--- config.mk ---
export PLATFORM = ihp-sg13g2
export DESIGN_NAME = univ_shift_reg_n_flat
export DESIGN_NICKNAME = d
export VERILOG_FILES = /design/src/rtl/univ_shift_reg_n_if.sv /design/src/rtl/univ_shift_reg_n.sv /design/src/flat_wrapper.sv
export SDC_FILE = /design/constraint.sdc
export NUM_CORES = 1
export LEC_CHECK = 0
export ABC_AREA = 1
export BUFFER_PORTS_ARGS = -buffer_cell sg13g2_buf_1
export CAP_MARGIN = 20
export CELL_PAD_IN_SITES_DETAIL_PLACEMENT = 0
export CELL_PAD_IN_SITES_GLOBAL_PLACEMENT = 1
export CORE_MARGIN = 30
export CORE_UTILIZATION = 42
export CTS_CLUSTER_SIZE = 7
export DETAILED_ROUTE_END_ITERATION = 10
export MAX_ROUTING_LAYER = Metal4
export PLACE_DENSITY = 0.95
export REMOVE_ABC_BUFFERS = 1
export SLEW_MARGIN = 20
export SYNTH_ARGS = -nofsm -noshare
export SYNTH_HDL_FRONTEND = slang
export SYNTH_SLANG_ARGS = --single-unit
--- constraint.sdc ---
create_clock -name clk -period 1.7 [get_ports clk]
set_clock_uncertainty 0.05 [all_clocks]
set_input_delay 0.51 -clock clk [delete_from_list [all_inputs] [get_ports clk]]
set_output_delay 0.51 -clock clk [all_outputs]
set_load 0.05 [all_outputs]
--- src/rtl/univ_shift_reg_n_if.sv ---
// Bus bundle for univ_shift_reg_n: control and data inputs, register and
// serializer outputs, plus the FSM state for observation.
interface univ_shift_reg_n_if #(
  parameter int WIDTH = 8
);
  localparam int CNT_W = $clog2(WIDTH + 1);

  logic [2:0]       op;
  logic [WIDTH-1:0] data_in;
  logic             serial_in;
  logic [CNT_W-1:0] shamt;
  logic             abort;
  logic [WIDTH-1:0] q;
  logic             serial_out;
  logic             ser_valid;
  logic             busy;
  logic             done;
  logic             fsm_state;

  // ser_valid is a valid-only strobe with no ready: the consumer must take
  // serial_out on every cycle ser_valid is high; done marks the last bit.
  modport master (
    output op, data_in, serial_in, shamt, abort,
    input  q, serial_out, ser_valid, busy, done, fsm_state
  );

  modport slave (
    input  op, data_in, serial_in, shamt, abort,
    output q, serial_out, ser_valid, busy, done, fsm_state
  );
endinterface

--- src/rtl/univ_shift_reg_n.sv ---
// Universal shift register with an MSB-first self-timed serializer.
// Optional USR_BARREL_SHIFT_EN: shifts/rotates move q by shamt in one cycle.
module univ_shift_reg_n #(
  parameter int               WIDTH   = 8,
  parameter logic [WIDTH-1:0] RST_VAL = '0
) (
  input logic             clk,
  input logic             rst,
  univ_shift_reg_n_if.slave bus
);
  localparam int CNT_W = $clog2(WIDTH + 1);
  localparam logic [CNT_W-1:0] W_C  = CNT_W'(WIDTH);
  localparam logic [2:0] OP_HOLD = 3'b000;
  localparam logic [2:0] OP_LOAD = 3'b001;
  localparam logic [2:0] OP_SHL  = 3'b010;
  localparam logic [2:0] OP_SHR  = 3'b011;
  localparam logic [2:0] OP_ASR  = 3'b100;
  localparam logic [2:0] OP_ROL  = 3'b101;
  localparam logic [2:0] OP_ROR  = 3'b110;
  localparam logic [2:0] OP_SER  = 3'b111;

  typedef enum logic {IDLE = 1'b0, SHIFT = 1'b1} state_t;

  state_t           state, state_nx;
  logic [WIDTH-1:0] q_r, q_nx;
  logic             so_r, so_nx;
  logic             valid_r, valid_nx;
  logic             done_r, done_nx;
  logic [CNT_W-1:0] cnt_r, cnt_nx;
  logic [WIDTH-1:0] sh_q;
  logic             sh_so;

`ifdef USR_BARREL_SHIFT_EN
  localparam logic [WIDTH-1:0] ONE  = WIDTH'(1);
  localparam logic [WIDTH-1:0] ONES = '1;
  logic [CNT_W-1:0] rot;
  logic             sat;
  logic             fill_r;

  // shamt never reaches 2*WIDTH, so one conditional subtract gives the modulo.
  always_comb begin
    sh_q   = q_r;
    sh_so  = 1'b0;
    sat    = (bus.shamt >= W_C);
    rot    = sat ? bus.shamt - W_C : bus.shamt;
    fill_r = (bus.op == OP_ASR) ? q_r[WIDTH-1] : bus.serial_in;
    case (bus.op)
      OP_SHL: begin
        if (sat) begin
          sh_q  = {WIDTH{bus.serial_in}};
          sh_so = q_r[0];
        end else if (bus.shamt != '0) begin
          sh_q  = (q_r << bus.shamt) | (~(ONES << bus.shamt) & {WIDTH{bus.serial_in}});
          sh_so = |(q_r & (ONE << (W_C - bus.shamt)));
        end
      end
      OP_SHR, OP_ASR: begin
        if (sat) begin
          sh_q  = {WIDTH{fill_r}};
          sh_so = q_r[WIDTH-1];
        end else if (bus.shamt != '0) begin
          sh_q  = (q_r >> bus.shamt) | (~(ONES >> bus.shamt) & {WIDTH{fill_r}});
          sh_so = |(q_r & (ONE << (bus.shamt - 1'b1)));
        end
      end
      OP_ROL: begin
        if (rot != '0) begin
          sh_q  = (q_r << rot) | (q_r >> (W_C - rot));
          sh_so = |(q_r & (ONE << (W_C - rot)));
        end
      end
      OP_ROR: begin
        if (rot != '0) begin
          sh_q  = (q_r >> rot) | (q_r << (W_C - rot));
          sh_so = |(q_r & (ONE << (rot - 1'b1)));
        end
      end
      default: ;
    endcase
  end
`else
  wire unused_shamt = ^bus.shamt;

  always_comb begin
    sh_q  = q_r;
    sh_so = 1'b0;
    case (bus.op)
      OP_SHL: begin sh_q = {q_r[WIDTH-2:0], bus.serial_in}; sh_so = q_r[WIDTH-1]; end
      OP_SHR: begin sh_q = {bus.serial_in, q_r[WIDTH-1:1]}; sh_so = q_r[0]; end
      OP_ASR: begin sh_q = {q_r[WIDTH-1], q_r[WIDTH-1:1]};  sh_so = q_r[0]; end
      OP_ROL: begin sh_q = {q_r[WIDTH-2:0], q_r[WIDTH-1]};  sh_so = q_r[WIDTH-1]; end
      OP_ROR: begin sh_q = {q_r[0], q_r[WIDTH-1:1]};        sh_so = q_r[0]; end
      default: ;
    endcase
  end
`endif

  always_comb begin
    state_nx = state;
    q_nx     = q_r;
    so_nx    = so_r;
    valid_nx = 1'b0;
    done_nx  = 1'b0;
    cnt_nx   = cnt_r;
    case (state)
      IDLE: begin
        case (bus.op)
          OP_HOLD: so_nx = 1'b0;
          OP_LOAD: begin q_nx = bus.data_in; so_nx = 1'b0; end
          OP_SER: begin
            q_nx     = bus.data_in;
            cnt_nx   = W_C;
            state_nx = SHIFT;
          end
          default: begin q_nx = sh_q; so_nx = sh_so; end
        endcase
      end
      SHIFT: begin
        // Abort wins over the final bit, so no done is produced.
        if (bus.abort) begin
          state_nx = IDLE;
        end else begin
          so_nx    = q_r[WIDTH-1];
          q_nx     = {q_r[WIDTH-2:0], bus.serial_in};
          valid_nx = 1'b1;
          cnt_nx   = cnt_r - 1'b1;
          if (cnt_r == CNT_W'(1)) begin
            done_nx  = 1'b1;
            state_nx = IDLE;
          end
        end
      end
    endcase
  end

  always_ff @(posedge clk or posedge rst) begin
    if (rst) begin
      state   <= IDLE;
      q_r     <= RST_VAL;
      so_r    <= 1'b0;
      valid_r <= 1'b0;
      done_r  <= 1'b0;
      cnt_r   <= '0;
    end else begin
      state   <= state_nx;
      q_r     <= q_nx;
      so_r    <= so_nx;
      valid_r <= valid_nx;
      done_r  <= done_nx;
      cnt_r   <= cnt_nx;
    end
  end

  assign bus.q          = q_r;
  assign bus.serial_out = so_r;
  assign bus.ser_valid  = valid_r;
  assign bus.done       = done_r;
  assign bus.busy       = (state == SHIFT);
  assign bus.fsm_state  = state;
endmodule
--- src/flat_wrapper.sv ---
// flat-port wrapper written by rule: the top's interface ports become plain ports
module univ_shift_reg_n_flat 
#(
  parameter int               WIDTH   = 8,
  parameter logic [WIDTH-1:0] RST_VAL = '0
)
  (clk, rst, bus_op, bus_data_in, bus_serial_in, bus_shamt, bus_abort, bus_q, bus_serial_out, bus_ser_valid, bus_busy, bus_done, bus_fsm_state);
  univ_shift_reg_n_if #(.WIDTH(WIDTH)) bus_i ();
  input logic clk;
  input logic rst;
  input wire logic [$bits(bus_i.op)-1:0] bus_op;
  input wire logic [$bits(bus_i.data_in)-1:0] bus_data_in;
  input wire logic [$bits(bus_i.serial_in)-1:0] bus_serial_in;
  input wire logic [$bits(bus_i.shamt)-1:0] bus_shamt;
  input wire logic [$bits(bus_i.abort)-1:0] bus_abort;
  output wire logic [$bits(bus_i.q)-1:0] bus_q;
  output wire logic [$bits(bus_i.serial_out)-1:0] bus_serial_out;
  output wire logic [$bits(bus_i.ser_valid)-1:0] bus_ser_valid;
  output wire logic [$bits(bus_i.busy)-1:0] bus_busy;
  output wire logic [$bits(bus_i.done)-1:0] bus_done;
  output wire logic [$bits(bus_i.fsm_state)-1:0] bus_fsm_state;
  assign bus_i.op = bus_op;
  assign bus_i.data_in = bus_data_in;
  assign bus_i.serial_in = bus_serial_in;
  assign bus_i.shamt = bus_shamt;
  assign bus_i.abort = bus_abort;
  assign bus_q = bus_i.q;
  assign bus_serial_out = bus_i.serial_out;
  assign bus_ser_valid = bus_i.ser_valid;
  assign bus_busy = bus_i.busy;
  assign bus_done = bus_i.done;
  assign bus_fsm_state = bus_i.fsm_state;
  univ_shift_reg_n #(.WIDTH(WIDTH), .RST_VAL(RST_VAL)) u_core (.clk(clk), .rst(rst), .bus(bus_i));
endmodule
==> impl_metrics.ini, run 1 <==
[global_routing]
grt_pass1_vias = 981
antenna_found_initial = 0
grt_util_all_layers = 0.05046
gr-total-overflow = 0
grt_pass1_wl_um = 6264
grt_max_degree = 9

[layout]
nFillCells = 268
syn2layout_area_growth_pct = 14.39
nets = 193
drive_above_1_share = 0.09884
multi_input_area_um2 = 878.2
n_antenna_cell = 0
seq_area_um2 = 783.8

[drt]
drc = 0
antenna_left = 0
vias = 929
via_per_inst = 5.401
dr.pass1.iters = 4
drt_wl_total_um = 3822
drt_iter0_drc = 61
routedWlPerCell_um = 22.22

[clocking]
clock-root-buffer = buf_2
cts_resized = 0
h-tree-depth = 2
clock-sinks = 16
clk_pin_slew_ns = 0.05
cts_buffers = 5
hold_buffers = 0
post_cts.repair.setup_buffers = 0
cts_tree = done
clock_path_buffers = 2
clkLatencyLatePin_ns = 0.19

[synth]
synth_area_um2 = 1791
synth-seq-area-share = 0.4377
yosysMostFrequentCell = nand2_1
avgSynthCellArea_um2 = 13.07
synth_seq_cells = 16
synth_top_area_frac = 0.4377
synth_flop_cell = dfrbpq_1
synth_area_leaders = dfrbpq_1, nand2_1, a21oi_1, nor2_1, nand3_1
synth_cell_types = 19
yosysWarningCount = 1
synthCells = 137
synth_top_cell_by_area = dfrbpq_1
synth_common_cells = nand2_1, a21oi_1, nor2_1

[timing]
setup_viol = 0
slew_violations = 0
timing.final.ws_setup_ns = 0.3861
drv_fanout = 0
hold_violations = 0
fmax_mhz = 761.1
slew_headroom = 0.9038
rsz0062_at_grt = no
min_period_ns = 1.314
hold-worst-slack_ns = 0.2453
post-route-period-util = 0.7729
worst_slew_pin_slew_ns = 0.2412
setup_tns_ns = 0

[worst_setup_path]
worstSetupStartpointType = flip-flop
cpPeakStageDelay_ns = 0.31
critPathMaxFanout = 7
path_delay_family = flip-flops
cp.required_ns = 1.14
cp_num_buf_inv = 1
worstPathArrival_ns = 0.75
end_kind = primary output
critical-path-slowest-cell = dfrbpq_1
crit_chain = buf_1
critPathKind = flip-flop to primary output

[hold_path]
worst_hold_path_type = flip-flop to flip-flop

[power]
p_per_area_nw_per_um2 = 619.0
cellLeakagePower_nw = 138.6
irDropWorstVdd_uv = 3245

[floorplan]
die_y_um = 125.3
rows = 17
ioPinCount = 32
start_util = 0.4301
die_area_um2 = 15700
die_w_um = 125.3
coreArea_um2 = 4164
num_tap_cells = 0

[placement]
place_hpwl_um = 3114
gp_congestion = 0.6049
preCtsSetupSlack_ns = 0.2734
port-buffer-count = 27

[outcome]
status = finished clean

[flow_run]
drv_cap = 0
-- cells in the final DEF (no fill, tap or decap), types with 2 or more instances in the layout --
cell type,netlist,final
nand2_1,36,36
buf_1,1,31
nor2_1,17,17
a21oi_1,17,17
dfrbpq_1,16,16
inv_1,13,13
nand3_1,8,8
o21ai_1,8,8
buf_2,0,6
nand2_2,5,5
nor2b_1,4,4
inv_8,2,2
a21oi_2,2,2
nand2b_1,2,2
-- where the power goes --
group	switching, W	internal (W)
Combinational	0.000270	0.000120
Clock	0.0000858	0.0000582
Sequential	0.0000721	0.000662
Total	0.000428	0.000840
-- flip-flops by register name, indices dropped and copies added, names as in the netlist --
name / cells
u_core.bus.busy: 1
u_core.bus.serial_out: 1
u_core.cnt_r: 4
u_core.bus.ser_valid: 1
u_core.bus.done: 1
u_core.bus.q: 8
-- area by class of cell --
class / instances / share of cell area
clock buffer: 5 / 0.02214
inverter: 15 / 0.05226
multi-input combinational: 104 / 0.4287
sequential: 16 / 0.3826
timing repair buffer: 32 / 0.1143
-- path summary, 6_finish.rpt --
path                       slack, ns  depth (start not counted)             startpoint               endpoint
max reg2reg                     0.63                          6        u_core.bus.busy        u_core.bus.q[4]
min in group asynchronous       0.72                          3                    rst   u_core.bus.ser_valid
max                             0.39                          1        u_core.bus.busy               bus_busy
min reg2reg                     0.25                          2  u_core.bus.serial_out  u_core.bus.serial_out
min                             0.25                          2  u_core.bus.serial_out  u_core.bus.serial_out
max in group asynchronous       0.84                          3                    rst        u_core.bus.q[7]
-- cell families after synthesis --
| logic type | after synthesis | synth area share |
|---|---|---|
| buf+inv | 17 | 0.07194 |
| compound gates | 28 | 0.1499 |
| flops | 16 | 0.4377 |
| simple gates | 76 | 0.3404 |
-- per-layer routing --
metal	wire length, um	vias to the layer above	track usage
Metal5	0	-	-
Metal4	95	0	0
Metal2	2373	393	0.1052
Metal3	1353	17	0.04722
Metal1	-	519	-
-- stage by stage --
stage          cell area, um^2    util  total power (W)  instances
2_1_floorplan             1769       -         0.001024        135
6_report                  2048  0.4919         0.001268        172
5_1_grt                   2048  0.4919         0.001342        172
4_1_cts                   2048  0.4919         0.001279        172
3_3_place_gp              2003  0.4810         0.001121        167
3_5_place_dp              2003  0.4810         0.001138        167
Power figures use the tool's default switching activity.
==> run 2: changes to the inputs <==
--- a/config.mk
+++ b/config.mk
@@ -11,11 +11,11 @@
 export CELL_PAD_IN_SITES_DETAIL_PLACEMENT = 0
 export CELL_PAD_IN_SITES_GLOBAL_PLACEMENT = 1
 export CORE_MARGIN = 30
-export CORE_UTILIZATION = 42
+export CORE_UTILIZATION = 35
 export CTS_CLUSTER_SIZE = 7
 export DETAILED_ROUTE_END_ITERATION = 10
 export MAX_ROUTING_LAYER = Metal4
-export PLACE_DENSITY = 0.95
+export PLACE_DENSITY = 0.86
 export REMOVE_ABC_BUFFERS = 1
 export SLEW_MARGIN = 20
 export SYNTH_ARGS = -nofsm -noshare
==> constraint.sdc (replaced) <==
create_clock -name clk -period 1.1 [get_ports clk]
set_clock_uncertainty 0.05 [all_clocks]
set_input_delay 0.33 -clock clk [delete_from_list [all_inputs] [get_ports clk]]
set_output_delay 0.33 -clock clk [all_outputs]
set_load 0.05 [all_outputs]
==> impl_metrics.ini, run 2 (synthesized netlist as in run 1, its figures left out) <==
[clocking]
hold_buffers = 0
clock-sinks = 16
clock_path_buffers = 2
clock-root-buffer = buf_4
cts_tree = done
clkLatencyLatePin_ns = 0.18
h-tree-depth = 2
post_cts.repair.setup_buffers = 0
clk_pin_slew_ns = 0.04
cts_buffers = 5

[floorplan]
die_w_um = 131.5
ioPinCount = 32
start_util = 0.3705
die_y_um = 131.5
die_area_um2 = 17300
num_tap_cells = 0
coreArea_um2 = 4834
rows = 18

[worst_setup_path]
crit_chain = buf_1
critPathKind = flip-flop to primary output
critPathMaxFanout = 5
worstSetupStartpointType = flip-flop
end_kind = primary output
critical-path-slowest-cell = buf_1
cpPeakStageDelay_ns = 0.24
worstPathArrival_ns = 0.66
path_delay_family = buffers and inverters
cp.required_ns = 0.72
cp_num_buf_inv = 1

[placement]
post_dp_cell_area_um2 = 2168
preCtsSetupSlack_ns = -0.09690
port-buffer-count = 27
gp_congestion = 0.6038
place_hpwl_um = 3411

[timing]
timing.final.ws_setup_ns = 0.06179
worst_slew_pin_slew_ns = 0.2296
rsz0062_at_grt = no
post-route-period-util = 0.9438
drv_fanout = 0
setup_viol = 0
hold_violations = 0
slew_headroom = 0.9084
min_period_ns = 1.038
setup_tns_ns = 0
fmax_mhz = 963.2
slew_violations = 0

[layout]
largest_reg_flops = 8
final_common_cell = buf_1
syn2layout_area_growth_pct = 25.43
postLayoutCoreUtil = 0.4647
drive_above_1_share = 0.1223
n_antenna_cell = 0
nets = 209
mostFrequentLayoutCells = buf_1, nand2_1, nor2_1, a21oi_1, dfrbpq_1
stdcell_area_um2 = 2246
nFillCells = 320

[global_routing]
grt_util_all_layers = 0.04799
gr-total-overflow = 0
grt_max_degree = 9
antenna_found_initial = 0
grt_pass1_vias = 1030
grt_pass1_wl_um = 6573

[drt]
antenna_left = 0
drc = 0
drt_wl_total_um = 4052
dr.pass1.iters = 4
via_per_inst = 5.149
vias = 968
drt_iter0_drc = 50
routedWlPerCell_um = 21.55
wl_metal3_um = 1422
wl_metal2_um = 2485
wl_metal4_um = 144

[outcome]
status = finished clean

[power]
cellLeakagePower_nw = 168.9
p_per_area_nw_per_um2 = 922.9
power_w = 0.002073
irDropWorstVdd_uv = 6447

[hold_path]
worst_hold_path_type = flip-flop to flip-flop

[flow_run]
drv_cap = 0
-- run 2: cell types whose count changed in the layout (fill, tap and decap cells not counted), sizes merged --
cell,previous run,this run
buf,37,53
-- run 2: layout make-up --
cell class | instances | area [um^2] | area share
Clock buffer | 5 | 72.58 | 0.03231
Inverter | 15 | 107.1 | 0.04766
Sequential cell | 16 | 785.6 | 0.3498
Timing Repair Buffer | 48 | 402.8 | 0.1793
Multi-Input combinational cell | 104 | 878.2 | 0.3910
-- run 2: final timing paths --
check,slack [ns],endpoint,startpoint,cells after the start
min in group asynchronous,0.46,u_core.bus.q[1],rst,3
min,0.24,u_core.bus.serial_out,u_core.bus.serial_out,2
max in group asynchronous,0.44,u_core.cnt_r[2],rst,3
min reg2reg,0.24,u_core.bus.serial_out,u_core.bus.serial_out,2
max reg2reg,0.15,u_core.bus.q[1],u_core.bus.busy,6
max,0.06,bus_q[7],u_core.bus.q[7],1
-- run 2: where the power goes --
| group | internal (W) | switching (W) | total [W] |
|---|---|---|---|
| clock | 0.000166 | 0.000132 | 0.000298 |
| combinational | 0.000210 | 0.000422 | 0.000632 |
| sequential | 0.00103 | 0.000115 | 0.00114 |
-- run 2: per-layer routing --
metal | GRT usage | part of all wire | vias to the layer above
Metal5 | - | 0 | -
Metal4 | 0.002610 | 0.036 | 0
Metal3 | 0.04610 | 0.35 | 21
Metal2 | 0.09580 | 0.61 | 393
Metal1 | - | - | 554
-- run 2: stage by stage --
| stage | hold WS, ns | cells |
|---|---|---|
| floorplan | 0.2374 | 135 |
| global placement | 0.2309 | 183 |
| detailed placement | 0.2300 | 183 |
| CTS | 0.2414 | 188 |
| global route | 0.2682 | 188 |
| finish | 0.2379 | 188 |
-- run 2: what timing repair did --
action	CTS	global route
resized for setup	2	1
pin swaps	0	0
endpoints found under the setup margin	2	6
hold endpoints to repair	0	0
==> run 3: changes to the inputs <==
--- a/config.mk
+++ b/config.mk
@@ -8,13 +8,13 @@
 export ABC_AREA = 1
 export BUFFER_PORTS_ARGS = -buffer_cell sg13g2_buf_1
 export CAP_MARGIN = 20
-export CELL_PAD_IN_SITES_DETAIL_PLACEMENT = 0
-export CELL_PAD_IN_SITES_GLOBAL_PLACEMENT = 1
+export CELL_PAD_IN_SITES_DETAIL_PLACEMENT = 2
+export CELL_PAD_IN_SITES_GLOBAL_PLACEMENT = 2
 export CORE_MARGIN = 30
-export CORE_UTILIZATION = 35
+export CORE_UTILIZATION = 28
 export CTS_CLUSTER_SIZE = 7
 export DETAILED_ROUTE_END_ITERATION = 10
-export MAX_ROUTING_LAYER = Metal4
+export HOLD_SLACK_MARGIN = 0.02
 export PLACE_DENSITY = 0.86
 export REMOVE_ABC_BUFFERS = 1
 export SLEW_MARGIN = 20
==> impl_metrics.ini, run 3 (synthesized netlist as in run 1, its figures left out) <==
[outcome]
status = finished clean

[drt]
drt_wl_total_um = 5083
dr.pass1.iters = 4
via_per_inst = 5.401
drt_iter0_drc = 35
antenna_left = 0
routedWlPerCell_um = 26.47
drc = 0
vias = 1037

[power]
p_per_area_nw_per_um2 = 930.2
cellLeakagePower_nw = 257.6
irDropWorstVdd_uv = 3796

[worst_setup_path]
critPathKind = flip-flop to primary output
cp.required_ns = 0.72
crit_chain = buf_1
cp_num_buf_inv = 1
worstSetupStartpointType = flip-flop
critPathMaxFanout = 5
end_kind = primary output
path_delay_family = buffers and inverters
worstPathArrival_ns = 0.67
critical-path-slowest-cell = buf_1
cpPeakStageDelay_ns = 0.25

[clocking]
h-tree-depth = 2
clkLatencyLatePin_ns = 0.18
cts_tree = done
clock_path_buffers = 2
clock-root-buffer = buf_4
cts_buffers = 5
hold_buffers = 0
clk_pin_slew_ns = 0.04
clock-sinks = 16

[layout]
largest_reg_flops = 8
syn2layout_area_growth_pct = 27.96
seq_area_um2 = 785.6
nets = 213
nFillCells = 465
mostFrequentLayoutCells = buf_1, nand2_1, nor2_1, a21oi_1, dfrbpq_1
drive_above_1_share = 0.1510
final_common_cell = buf_1
fin_cells = 192
n_antenna_cell = 0
multi_input_area_um2 = 885.4

[floorplan]
start_util = 0.2831
die_area_um2 = 19590
num_tap_cells = 0
coreArea_um2 = 6325
die_y_um = 140.0
rows = 21
ioPinCount = 32
die_w_um = 140.0

[flow_run]
drv_cap = 0

[placement]
place_inst = 183
place_hpwl_um = 4211
gp_congestion = 0.5113
port-buffer-count = 27

[global_routing]
grt_util_all_layers = 0.03581
gr-total-overflow = 0
grt_max_degree = 9
antenna_found_initial = 0
grt_pass1_vias = 1154
grt_pass1_wl_um = 7833

[timing]
post-route-period-util = 0.9559
min_period_ns = 1.051
setup_tns_ns = 0
hold_violations = 0
drv_fanout = 0
setup_viol = 0
worst_slew_pin_slew_ns = 0.2360
hold-worst-slack_ns = 0.2587
slew_headroom = 0.9059
fmax_mhz = 951.1
slew_violations = 0

[hold_path]
worst_hold_path_type = flip-flop to flip-flop
[run 3: repair_timing]
action                                  in CTS  in global routing
endpoints found under the setup margin       2                 11
resized for setup                            2                  4
pin swaps                                    0                  2
setup buffers                                0                  4
endpoints found under the hold margin        0                  0
[run 3: where the power goes]
group,internal [W],switching (W)
registers,0.00103,0.000115
logic,0.000224,0.000462
clock network,0.000166,0.000137
total,0.00142,0.000714
[run 3: through the flow]
| stage | total power (W) | cell area (um^2) | setup slack [ns] | utilization |
|---|---|---|---|---|
| finish | 0.002132 | 2292 | 0.04856 | 0.3623 |
| global route | 0.002251 | 2292 | -0.01961 | 0.3623 |
| CTS | 0.002145 | 2246 | 0.004170 | 0.3551 |
| detailed placement | 0.001835 | 2170 | -0.1365 | 0.3431 |
| global placement | 0.001781 | 2170 | -0.05214 | 0.3431 |
| floorplan | 0.001582 | 1769 | -0.3951 | - |
[run 3: final timing paths]
path / slack, ns / end / cells after the start / from
max: 0.05 / bus_q[0] / 1 / u_core.bus.q[0]
min: 0.26 / u_core.bus.serial_out / 2 / u_core.bus.serial_out
max reg2reg: 0.06 / u_core.bus.q[3] / 9 / u_core.bus.busy
min reg2reg: 0.26 / u_core.bus.serial_out / 2 / u_core.bus.serial_out
max in group asynchronous: 0.42 / u_core.cnt_r[0] / 3 / rst
min in group asynchronous: 0.48 / u_core.bus.q[1] / 3 / rst
[run 3: final cells by class]
| type | count | share of cell area |
|---|---|---|
| multi-input cells | 104 | 0.3864 |
| flip-flops and latches | 16 | 0.3428 |
| repair buffers | 52 | 0.1924 |
| inverters | 15 | 0.04671 |
| clock buffers | 5 | 0.03167 |
[run 3: metal layers]
layer,wire length [um],share of wire,track usage
Metal5,0,0,0
Metal4,21,0.0041,0
Metal3,1917,0.38,0.04759
Metal2,3145,0.62,0.1022
